==> src/rtl/calc_seq_ctrl.sv <==
// Calculator operand-entry and operation sequencer.
// Builds decimal operands from key events, launches the ALU and chains operators.
module calc_seq_ctrl #(
  parameter int unsigned WIDTH      = 16,
  parameter int unsigned MAX_DIGITS = 4
) (
  input  logic             clk,
  input  logic             rst,
  input  logic             key_valid,
  input  logic [3:0]       key_code,
  output logic             alu_start,
  output logic [1:0]       alu_op,
  output logic [WIDTH-1:0] alu_a,
  output logic [WIDTH-1:0] alu_b,
  input  logic             alu_done,
  input  logic [WIDTH-1:0] alu_result,
  input  logic             alu_err,
  output logic [WIDTH-1:0] disp_val,
  output logic             disp_err,
  output logic             busy
);

  localparam int unsigned CNT_W = $clog2(MAX_DIGITS + 1);

  typedef enum logic [2:0] {
    S_ENTER_A, S_ENTER_B, S_EXEC, S_RESULT, S_ERROR, S_FLUSH
  } state_e;

  state_e           state_q, state_d;
  logic [WIDTH-1:0] a_q, a_d, b_q, b_d, disp_q, disp_d;
  logic [CNT_W-1:0] cnt_a_q, cnt_a_d, cnt_b_q, cnt_b_d;
  logic [1:0]       op_q, op_d, pend_op_q, pend_op_d;
  logic             pend_q, pend_d, err_q, err_d, start_q, start_d, busy_q, busy_d;

  logic       is_digit, is_op, is_eq, is_clr;
  logic [1:0] key_op;

  assign is_digit = (key_code < 4'd10);
  assign is_op    = (key_code >= 4'd10) && (key_code <= 4'd13);
  assign is_eq    = (key_code == 4'd14);
  assign is_clr   = (key_code == 4'd15);
  assign key_op   = 2'(key_code - 4'd10);

  function automatic logic [WIDTH-1:0] acc(input logic [WIDTH-1:0] v, input logic [3:0] d);
    return WIDTH'(v * WIDTH'(10)) + WIDTH'(d);
  endfunction

  // Next-state and next-output logic
  always_comb begin
    state_d   = state_q;
    a_d       = a_q;
    b_d       = b_q;
    cnt_a_d   = cnt_a_q;
    cnt_b_d   = cnt_b_q;
    op_d      = op_q;
    pend_op_d = pend_op_q;
    pend_d    = pend_q;
    disp_d    = disp_q;
    err_d     = err_q;

    if (key_valid && is_clr && (state_q != S_FLUSH)) begin
      a_d     = '0;
      b_d     = '0;
      cnt_a_d = '0;
      cnt_b_d = '0;
      op_d    = 2'b00;
      pend_d  = 1'b0;
      disp_d  = '0;
      err_d   = 1'b0;
      // An in-flight ALU operation must still be drained before new entry
      state_d = (state_q == S_EXEC && !alu_done) ? S_FLUSH : S_ENTER_A;
    end else begin
      unique case (state_q)
        S_ENTER_A: if (key_valid) begin
          if (is_digit) begin
            if (cnt_a_q != CNT_W'(MAX_DIGITS)) begin
              a_d     = acc(a_q, key_code);
              cnt_a_d = cnt_a_q + CNT_W'(1);
              disp_d  = a_d;
            end
          end else if (is_op) begin
            op_d    = key_op;
            b_d     = '0;
            cnt_b_d = '0;
            state_d = S_ENTER_B;
          end
        end
        S_ENTER_B: if (key_valid) begin
          if (is_digit) begin
            if (cnt_b_q != CNT_W'(MAX_DIGITS)) begin
              b_d     = acc(b_q, key_code);
              cnt_b_d = cnt_b_q + CNT_W'(1);
              disp_d  = b_d;
            end
          end else if (is_op) begin
            if (cnt_b_q == '0) begin
              op_d = key_op;
            end else begin
              pend_op_d = key_op;
              pend_d    = 1'b1;
              state_d   = S_EXEC;
            end
          end else if (is_eq && (cnt_b_q != '0)) begin
            pend_d  = 1'b0;
            state_d = S_EXEC;
          end
        end
        S_EXEC: if (alu_done) begin
          if (alu_err) begin
            err_d   = 1'b1;
            disp_d  = '0;
            state_d = S_ERROR;
          end else begin
            a_d    = alu_result;
            disp_d = alu_result;
            if (pend_q) begin
              op_d    = pend_op_q;
              b_d     = '0;
              cnt_b_d = '0;
              state_d = S_ENTER_B;
            end else begin
              state_d = S_RESULT;
            end
          end
        end
        S_RESULT: if (key_valid) begin
          if (is_digit) begin
            a_d     = WIDTH'(key_code);
            cnt_a_d = CNT_W'(1);
            disp_d  = WIDTH'(key_code);
            state_d = S_ENTER_A;
          end else if (is_op) begin
            op_d    = key_op;
            b_d     = '0;
            cnt_b_d = '0;
            state_d = S_ENTER_B;
          end
        end
        S_FLUSH: if (alu_done) state_d = S_ENTER_A;
        default: ;
      endcase
    end

    start_d = (state_d == S_EXEC) && (state_q != S_EXEC);
    busy_d  = (state_d == S_EXEC) || (state_d == S_FLUSH);
  end

  always_ff @(posedge clk or negedge rst) begin
    if (!rst) begin
      state_q   <= S_ENTER_A;
      a_q       <= '0;
      b_q       <= '0;
      cnt_a_q   <= '0;
      cnt_b_q   <= '0;
      op_q      <= 2'b00;
      pend_op_q <= 2'b00;
      pend_q    <= 1'b0;
      disp_q    <= '0;
      err_q     <= 1'b0;
      start_q   <= 1'b0;
      busy_q    <= 1'b0;
    end else begin
      state_q   <= state_d;
      a_q       <= a_d;
      b_q       <= b_d;
      cnt_a_q   <= cnt_a_d;
      cnt_b_q   <= cnt_b_d;
      op_q      <= op_d;
      pend_op_q <= pend_op_d;
      pend_q    <= pend_d;
      disp_q    <= disp_d;
      err_q     <= err_d;
      start_q   <= start_d;
      busy_q    <= busy_d;
    end
  end

  assign alu_start = start_q;
  assign alu_op    = op_q;
  assign alu_a     = a_q;
  assign alu_b     = b_q;
  assign disp_val  = disp_q;
  assign disp_err  = err_q;
  assign busy      = busy_q;

endmodule

==> config.mk <==
export PLATFORM = asap7
export DESIGN_NAME = calc_seq_ctrl
export DESIGN_NICKNAME = d
export VERILOG_FILES = /design/src/rtl/calc_seq_ctrl.sv
export SDC_FILE = /design/constraint.sdc
export NUM_CORES = 1
export LEC_CHECK = 0
export BUFFER_PORTS_ARGS = -buffer_cell BUFx4_ASAP7_75t_R
export CAP_MARGIN = 30
export CORE_MARGIN = 0.5
export CORE_UTILIZATION = 35
export CORNER = BC
export DETAILED_ROUTE_END_ITERATION = 10
export MAX_ROUTING_LAYER = M5
export PLACE_DENSITY = 0.51
export SLEW_MARGIN = 40
export SYNTH_ARGS = -nofsm -noshare
export SYNTH_HDL_FRONTEND = slang
export SYNTH_SLANG_ARGS = --single-unit
==> constraint.sdc <==
# times in ps, capacitances in fF
create_clock -name clk -period 420 [get_ports clk]
set_clock_uncertainty 10 [all_clocks]
set_input_delay 0 -clock clk [delete_from_list [all_inputs] [get_ports clk]]
set_output_delay 0 -clock clk [all_outputs]
set_load 1 [all_outputs]
==> results of run 1 <==
==> kinds of logic (layout without fill, tap and decap cells) <==
group                      count (synthesis)  count (layout)
and+or+nand+nor                          281             281
adders and majority gates                 16              16
AOI/OAI and AO/OA                        254             254
other                                      1              65
buffers and inverters                    148             283
DFF                                       65              65
xor gates and xnor gates                  77              77
==> power groups by stage <==
stage          Clock (W)  Combinational (W)  Sequential [W]
2_1_floorplan          0            0.00204        0.000412
3_3_place_gp           0            0.00231        0.000502
3_5_place_dp           0            0.00231        0.000502
4_1_cts         0.000198            0.00235        0.000496
5_1_grt         0.000203            0.00246        0.000505
6_report        0.000193            0.00236        0.000495
==> per-layer routing <==
layer / GRT usage [%] / share of wire (%) / vias to the layer above
M1: - / - / 3285
M2: 23.5 / 43 / 4837
M3: 20.2 / 51 / 350
M4: 1.55 / 5.0 / 46
M5: 1.26 / 1.1 / 0
M6: - / 0 / 0
M7: - / 0 / -
==> metrics by stage <==
stage	hold WS [ps]	total power, W	utilization [%]
2_1_floorplan	-26.9	0.00245	-
3_3_place_gp	16.2	0.00281	39.9
3_5_place_dp	16.1	0.00281	39.9
4_1_cts	0.00541	0.00304	42.0
5_1_grt	0.652	0.00317	42.5
6_report	1.06	0.00304	42.5
==> tightest hold or removal path: cells and delay by family <==
family / cells / cell delay, ps
buffers and inverters: 3 / 42
AOI/OAI and AO/OA: 2 / 30
==> cell type report <==
cell class	count	area [um2]	share of cell area (%)
Clock inverter	3	0.248	0.200
Tie cell	65	2.84	2.29
Multi-Input combinational cell	628	70.9	57.2
Inverter	94	4.27	3.44
Sequential cell	65	24.6	19.9
Timing Repair Buffer	173	15.8	12.8
Clock buffer	13	1.63	1.32
Tap cell	126	3.67	2.96
==> synth_stat cells, drive strengths merged <==
cell	count
AND2	50
AND3	57
AND4	13
AND5	5
AO21	76
AO211	2
AO22	30
AO221	22
AO222	3
AO31	2
AO32	12
AOI21	22
AOI211	5
AOI22	3
AOI221	3
BUF	54
DFFASRHQN	65
FA	6
INV	94
MAJ	10
NAND2	34
NAND3	6
NOR2	36
NOR3	5
OA21	26
OA211	18
OA22	3
OA221	2
OA31	1
OAI21	22
OAI22	2
OR2	18
OR3	43
OR4	11
OR5	3
TIEHI	1
XNOR2	54
XOR2	23
==> sequential cells by signal (all words and copies together) (netlist names) <==
| register | cells |
|---|---|
| cnt_b_q | 3 |
| busy | 1 |
| state_q | 3 |
| pend_op_q | 2 |
| cnt_a_q | 3 |
| disp_err | 1 |
| alu_op | 2 |
| alu_b | 16 |
| alu_start | 1 |
| pend_q | 1 |
| disp_val | 16 |
| alu_a | 16 |
==> final timing paths <==
path | endpoint | cells past startpoint | slack (ps) | from
min in group asynchronous | cnt_a_q[1] | 7 | 13 | rst
worst max-delay path | disp_val[14] | 17 | 10 | alu_a[3]
max in group asynchronous | disp_val[12] | 7 | 360 | rst
worst min register to register | alu_op[0] | 1 | 29 | alu_op[0]
worst min-delay path | disp_val[5] | 5 | 1 | alu_result[5]
worst max register to register | disp_val[14] | 17 | 10 | alu_a[3]
==> what timing repair did <==
item	CTS	global route
setup endpoints to repair	0	1
hold buffers	56	7
setup buffers	0	3
gates resized for setup	0	1
endpoints found under the hold margin	111	68
==> results.yml, run 1 <==
route:
  dr_wl_m3_mm: 1.36
  m4_length_um: 134
  m2_length_mm: 1.14
  wl_mm: 2.67
  drcViolationCount: 0
  wire_per_inst_um: 2.28
  detail_route.vias_per_cell: 7.30
  vias: 8518
  drtIter0Drc: 161
  ant_nets: 0
  dr.pass1.iters: 4
placement:
  dp_hpwl_mm: 2.03
  port_buffers: 77
  place_ws_ps: 22.2
  numPlacedInstances: 1083
  placed_area_um2: 117
  gp_congestion: 0.627
logic_synthesis:
  netlist.area_leader.share_pct: 23.6
  synthAdderAreaFrac_pct: 2.43
  yosysUniqueCellTypes: 48
  synth-compound-area-share_pct: 28.7
  synthSimpleGateAreaFrac_pct: 25.0
  synth_xor_area_share_pct: 11.9
  synth_seq_cells: 65
  syn_area_um2: 104
  avgSynthCellArea_um2: 0.124
  synth_comb_area_leader: "compound AO/OA/AOI/OAI gates"
  yosys_warnings: 1
  synth.largest_area_cell: "DFFASRHQNx1"
  yosysSeqAreaShare_pct: 23.6
  synth_cells: 842
  synth_area_leaders: "DFFASRHQNx1, XNOR2x2, AO21x1"
die:
  boundaryPins: 78
  dieWidth_um: 18.3
  coreArea_um2: 292
  initial_core_util_pct: 35.7
  rows: 63
  die_h_um: 18.3
  dieArea_um2: 333
timing:
  final.setup.worst_slack_ps: 10.4
  maxSlewHeadroom_pct: 64.7
  fin_crit_sh_pct: 97.5
  min_period_ps: 410
  worst_slew_pin_slew_ps: 113
  fmax_ghz: 2.44
  hold_violations: 0
  drv_slew: 0
  finalSetupTns_ps: 0
  setup_viol: 0
critical_path:
  timing.critical_path.mode_cell: "INVx2"
  cpMaxStageDelayCell: "DFFASRHQNx1"
  cp-start-kind: "flip-flop"
  slowest_delay_ps: 46
  cp.required_ps: 445
  cp_top_family: "compound AO/OA/AOI/OAI gates"
  cp-end-kind: "flip-flop"
  arrival_ps: 434
  crit_type: "reg -> reg"
  cp_max_fo: 6
  crit_chain: "INVx2 -> OA211x2 -> AOI21x1 -> AO21x1 -> NAND2x1 -> FAx1 -> NOR2x1 -> MAJx2 -> AO221x1 -> XNOR2x2 -> INVx2 -> OR3x1 -> OR5x1 -> AO22x2 -> OA221x2 -> OAI22x1 -> BUFx2"
  worst-path-buf-inv: 3
global_route:
  grt_pass1_vias: 7747
  grt_pass1_wl_mm: 4.12
  grt_overflow: 0
  grt_max_degree: 66
  grt_usage_pct: 12.5
power:
  pwr-share-clk_pct: 6.3
  p_seq_share_pct: 16.3
  switching_share_pct: 43.8
  peakVddDrop_mv: 5.75
  p_leak_nw: 74.4
  p_comb_share_pct: 77.4
  netSwitchingPower_w: 0.00133
  p_int_w: 0.00171
  p_per_area_nw_per_um2: 24500
clock_tree:
  clockBufferDepth: 2
  cts-htree-levels: 3
  path_clk_slew_ps: 17
  cts_made_buffers: 9
  cts_root_buf: "BUFx4"
  cts_tree: "built"
  insertion_delay_ps: 49
  cts.sinks: 65
cells_and_area:
  final_cell_mix: "BUFx4, INVx1, AO21x1, DFFASRHQNx1, TIEHIx1"
  drive_above_1_share_pct: 40.0
  stdcell_area_um2: 124
  diodes: 0
  final_cells: 1167
  final_common_cell: "BUFx4"
  areaGrowthSynthToFinish_pct: 19.0
  num-fill-cells: 1580
  nets: 1067
status:
  outcome: "complete, no violations"
run:
  maxCapViolCount: 0
min_path:
  hp-class: "in -> reg"
Power figures use the tool's default switching activity.
==> run 2, diff against run 1 <==
Settings changed: CORE_ASPECT_RATIO set to 1.2.
==> run 2 against run 1 <==
Largest power group unchanged; global-route usage is 0.16 points higher; via count increased by 1.5%; setup slack got worse by 3.4 ps.
==> results.yml, run 2 (same netlist as run 1, synthesis figures left out) <==
status:
  outcome: "complete, no violations"
critical_path:
  cp-end-kind: "flip-flop"
  cp.required_ps: 445
  cp_max_fo: 5
  crit_chain: "OA211x2 -> AOI21x1 -> AO21x1 -> NAND2x1 -> FAx1 -> XOR2x2 -> XNOR2x2 -> OR5x1 -> AO211x2 -> OA21x2 -> OR5x1 -> AO22x2 -> OA221x2 -> OAI22x1 -> BUFx2"
  worst-path-buf-inv: 1
  cp-start-kind: "flip-flop"
  slowest_delay_ps: 54
  cpMaxStageDelayCell: "DFFASRHQNx1"
  crit_start: "alu_a[5]"
  reg2reg_slack_ps: 7
  timing.critical_path.mode_cell: "OR5x1"
  crit_type: "reg -> reg"
  r2r_cells: 15
  cp_top_family: "compound AO/OA/AOI/OAI gates"
  reg2reg_to: "disp_val[14]"
  worstReg2RegStart: "alu_a[5]"
  arrival_ps: 438
placement:
  dp_hpwl_mm: 2.04
  placed_area_um2: 116
  place_ws_ps: 20.9
  gp_congestion: 0.647
  port_buffers: 77
die:
  rows: 69
  initial_core_util_pct: 35.7
  die_h_um: 19.9
  dieArea_um2: 333
  boundaryPins: 78
  coreArea_um2: 292
  dieWidth_um: 16.8
timing:
  drv_slew: 0
  final.setup.worst_slack_ps: 7.00
  fin_crit_sh_pct: 98.3
  setup_viol: 0
  hold_violations: 0
  fmax_ghz: 2.42
  worst_slew_pin_slew_ps: 119
  maxSlewHeadroom_pct: 62.9
  min_period_ps: 413
global_route:
  grt_pass1_vias: 7711
  grt_overflow: 0
  grt_max_degree: 66
  grt_usage_pct: 12.7
  grt_pass1_wl_mm: 4.12
min_path:
  whs_path_depth: 5
  hp-class: "in -> reg"
  min_from: "alu_result[4]"
  min_to: "disp_val[4]"
cells_and_area:
  diodes: 0
  final_cell_mix: "BUFx4, INVx1, AO21x1"
  areaGrowthSynthToFinish_pct: 19.9
  stdcell_area_um2: 125
  nets: 1074
  final_common_cell: "BUFx4"
  drive_above_1_share_pct: 40.4
clock_tree:
  cts_tree: "built"
  insertion_delay_ps: 49
  cts.sinks: 65
  cts-htree-levels: 3
  path_clk_slew_ps: 18
  clockBufferDepth: 2
  cts_made_buffers: 9
  cts_root_buf: "BUFx4"
power:
  p_int_w: 0.00174
  p_per_area_nw_per_um2: 24800
  p_leak_nw: 74.7
  total_power_w: 0.00310
  p_seq_share_pct: 15.8
  p_comb_share_pct: 78.3
  peakVddDrop_mv: 7.23
  switching_share_pct: 43.8
  netSwitchingPower_w: 0.00136
  pwr-share-clk_pct: 6.0
route:
  detail_route.vias_per_cell: 7.29
  dr_wl_m3_mm: 1.33
  wl_mm: 2.68
  ant_nets: 0
  drcViolationCount: 0
  m2_length_mm: 1.15
  dr.pass1.iters: 4
  vias: 8648
  drtIter0Drc: 244
  m4_length_um: 147
  wire_per_inst_um: 2.26
run:
  maxCapViolCount: 0
-- run 2: worst min-delay path, delay by kind of cell --
kind,cells,cell delay [ps]
compound gates,2,31
buf+inv,2,29
simple gates,1,14
-- run 2: power groups by stage --
stage	Sequential [W]	Clock, W	Combinational, W
2_1_floorplan	0.000412	0	0.00204
3_3_place_gp	0.000495	0	0.00231
3_5_place_dp	0.000494	0	0.00230
4_1_cts	0.000489	0.000188	0.00237
5_1_grt	0.000497	0.000196	0.00252
6_report	0.000488	0.000186	0.00242
-- run 2: layout make-up --
class | count | area (um2)
Clock buffer | 11 | 1.33
Multi-Input combinational cell | 628 | 70.9
Tie cell | 65 | 2.84
Sequential cell | 65 | 24.6
Inverter | 94 | 4.27
Fill cell | 1604 | 167
Tap cell | 138 | 4.02
Timing Repair Buffer | 180 | 16.4
Clock inverter | 5 | 0.452
-- run 2: metal layers --
metal,track usage [%],part of all wire [%],vias up
M7,-,0,-
M5,2.05,2.1,0
M6,-,0,0
M4,1.70,5.5,68
M1,-,-,3299
M3,19.7,50,382
M2,24.0,43,4899
-- run 2: through the flow --
step	hold WS, ps	utilization (%)	TNS [ps]	cells
after floorplan	-26.9	-	0	906
after global placement	16.2	39.9	0	1089
after detailed placement	15.6	39.9	0	1089
after CTS	0.315	42.1	0	1167
after global routing	0.546	42.8	-1.89	1186
final	2.49	42.8	0	1186
-- run 2: repair_timing --
item / 4_1_cts / 5_1_grt
setup buffers: 0 / 13
hold endpoints to repair: 112 / 37
resized for setup: 0 / 3
hold buffers: 62 / 3
endpoints found under the setup margin: 0 / 1
-- run 2: worst max path at each step --
stage | endpoint | slack, ps | cells after the start
floorplan | disp_val[14] | 11 | 17
global placement | disp_val[14] | 23 | 16
detailed placement | disp_val[14] | 21 | 16
CTS | disp_val[14] | 3 | 17
global route | disp_val[14] | -2 | 16
finish | disp_val[14] | 7 | 15
==> run 3, diff against run 2 <==
Settings changed: CELL_PAD_IN_SITES_DETAIL_PLACEMENT set to 0, CELL_PAD_IN_SITES_GLOBAL_PLACEMENT set to 1, PLACE_DENSITY 0.51 to 0.63.
==> run 3 against run 2 <==
Power about the same; clock power about the same; sequential share of layout area barely moved; flip-flop and latch count did not move; cell count about the same; via count down 0.32%.
==> results.yml, run 3 (same netlist as run 1, synthesis figures left out) <==
critical_path:
  cp.required_ps: 444
  crit_start: "alu_a[5]"
  cp-end-kind: "flip-flop"
  arrival_ps: 427
  cp-start-kind: "flip-flop"
  cp_max_fo: 4
  worstReg2RegStart: "alu_a[5]"
  crit_type: "reg -> reg"
timing:
  min_period_ps: 403
  finalSetupTns_ps: 0
  setup_viol: 0
  fmax_ghz: 2.48
  whs_ps: 2.81
  final.setup.worst_slack_ps: 17.0
  hold_violations: 0
  maxSlewHeadroom_pct: 62.6
  fin_crit_sh_pct: 96.0
  drv_slew: 0
  rsz0062_at_grt: "no"
  worst_slew_pin_slew_ps: 120
min_path:
  hp-class: "in -> reg"
  min_from: "alu_result[7]"
power:
  p_per_area_nw_per_um2: 24800
  peakVddDrop_mv: 6.89
  p_leak_nw: 74.6
die:
  dieArea_um2: 333
  die_h_um: 19.9
  boundaryPins: 78
  dieWidth_um: 16.8
  coreArea_um2: 292
  rows: 69
  initial_core_util_pct: 35.7
placement:
  placed_area_um2: 117
  dp_hpwl_mm: 2.04
  place_ws_ps: 21.5
  port_buffers: 77
  gp_congestion: 0.656
  numPlacedInstances: 1091
cells_and_area:
  final_cells: 1185
  final_common_cell: "BUFx4"
  nets: 1073
  final_cell_mix: "BUFx4, INVx1, AO21x1, BUFx2"
  areaGrowthSynthToFinish_pct: 19.9
  stdcell_area_um2: 125
  num-fill-cells: 1566
  diodes: 0
  drive_above_1_share_pct: 40.3
route:
  drcViolationCount: 0
  dr.pass1.iters: 4
  ant_nets: 0
  detail_route.vias_per_cell: 7.27
  vias: 8620
  wire_per_inst_um: 2.25
  wl_mm: 2.67
  drtIter0Drc: 159
global_route:
  grt_usage_pct: 12.5
  grt_overflow: 0
  grt_max_degree: 66
  grt_pass1_wl_mm: 4.07
  grt_pass1_vias: 7662
clock_tree:
  path_clk_slew_ps: 18
  insertion_delay_ps: 49
  clockBufferDepth: 2
  cts_tree: "built"
  cts.sinks: 65
  cts_root_buf: "BUFx4"
  cts_made_buffers: 9
  cts-htree-levels: 3
status:
  outcome: "complete, no violations"
run:
  maxCapViolCount: 0
-- run 3: changes by cell type in the layout (fill, tap and decap cells not counted), sizes merged --
cell / before / now
INV: 99 / 97
BUF: 191 / 192
-- run 3: critical path, cell delays in order (launching register included) --
cell,delay [ps]
DFFASRHQNx1,54
OA211x2,37
AOI21x1,9
AO21x1,19
NAND2x1,11
FAx1,31
XOR2x2,37
XNOR2x2,25
OR5x1,29
AO211x2,20
OAI21x1,10
AND4x2,34
AND3x1,24
OA211x2,21
AO221x2,16
-- run 3: area by class of cell --
| type | count | area, um2 | area share [%] |
|---|---|---|---|
| Tie cell | 65 | 2.84 | 2.28 |
| Multi-Input combinational cell | 628 | 70.9 | 56.8 |
| Inverter | 94 | 4.27 | 3.42 |
| Tap cell | 138 | 4.02 | 3.22 |
| Sequential cell | 65 | 24.6 | 19.7 |
| Clock buffer | 13 | 1.57 | 1.26 |
| Timing Repair Buffer | 179 | 16.4 | 13.1 |
| Clock inverter | 3 | 0.262 | 0.210 |
-- run 3: final timing paths --
path                                      to  slack (ps)  cells past startpoint
worst max-delay path               alu_a[15]          17                     14
worst min-delay path             disp_val[7]           3                      5
worst max register to register     alu_a[15]          17                     14
worst min register to register        pend_q          30                      1
max in group asynchronous       disp_val[10]         338                      8
min in group asynchronous           disp_err           7                      7
-- run 3: routing by layer --
metal  GRT usage [%]  vias up  routed length [um]
M7                 -        -                   0
M1                 -     3298                   -
M3              19.6      400                1320
M2              23.5     4860                1130
M4              1.62       62                 160
M5              1.98        0                  53
M6                 -        0                   0
-- run 3: where the power goes --
| group | leakage (nW) | total, W | internal, W | switching, W |
|---|---|---|---|---|
| clock network | 1.46 | 0.000189 | 0.0000957 | 0.0000934 |
| logic | 66.0 | 0.00242 | 0.00129 | 0.00112 |
| registers | 7.17 | 0.000486 | 0.000354 | 0.000133 |
| total | 74.6 | 0.00309 | 0.00174 | 0.00135 |
-- run 3: metrics by stage --
step                util (%)  total power, W
floorplan                  -         0.00245
global placement        40.0         0.00280
detailed placement      40.0         0.00279
CTS                     42.2         0.00305
global route            42.8         0.00321
finish                  42.8         0.00309
-- run 3: what timing repair did --
action                                  in CTS  in global routing
hold buffers                                62                  5
gates resized for setup                      0                  3
endpoints found under the hold margin      110                 34
endpoints found under the setup margin       0                  1
setup buffers                                0                 10
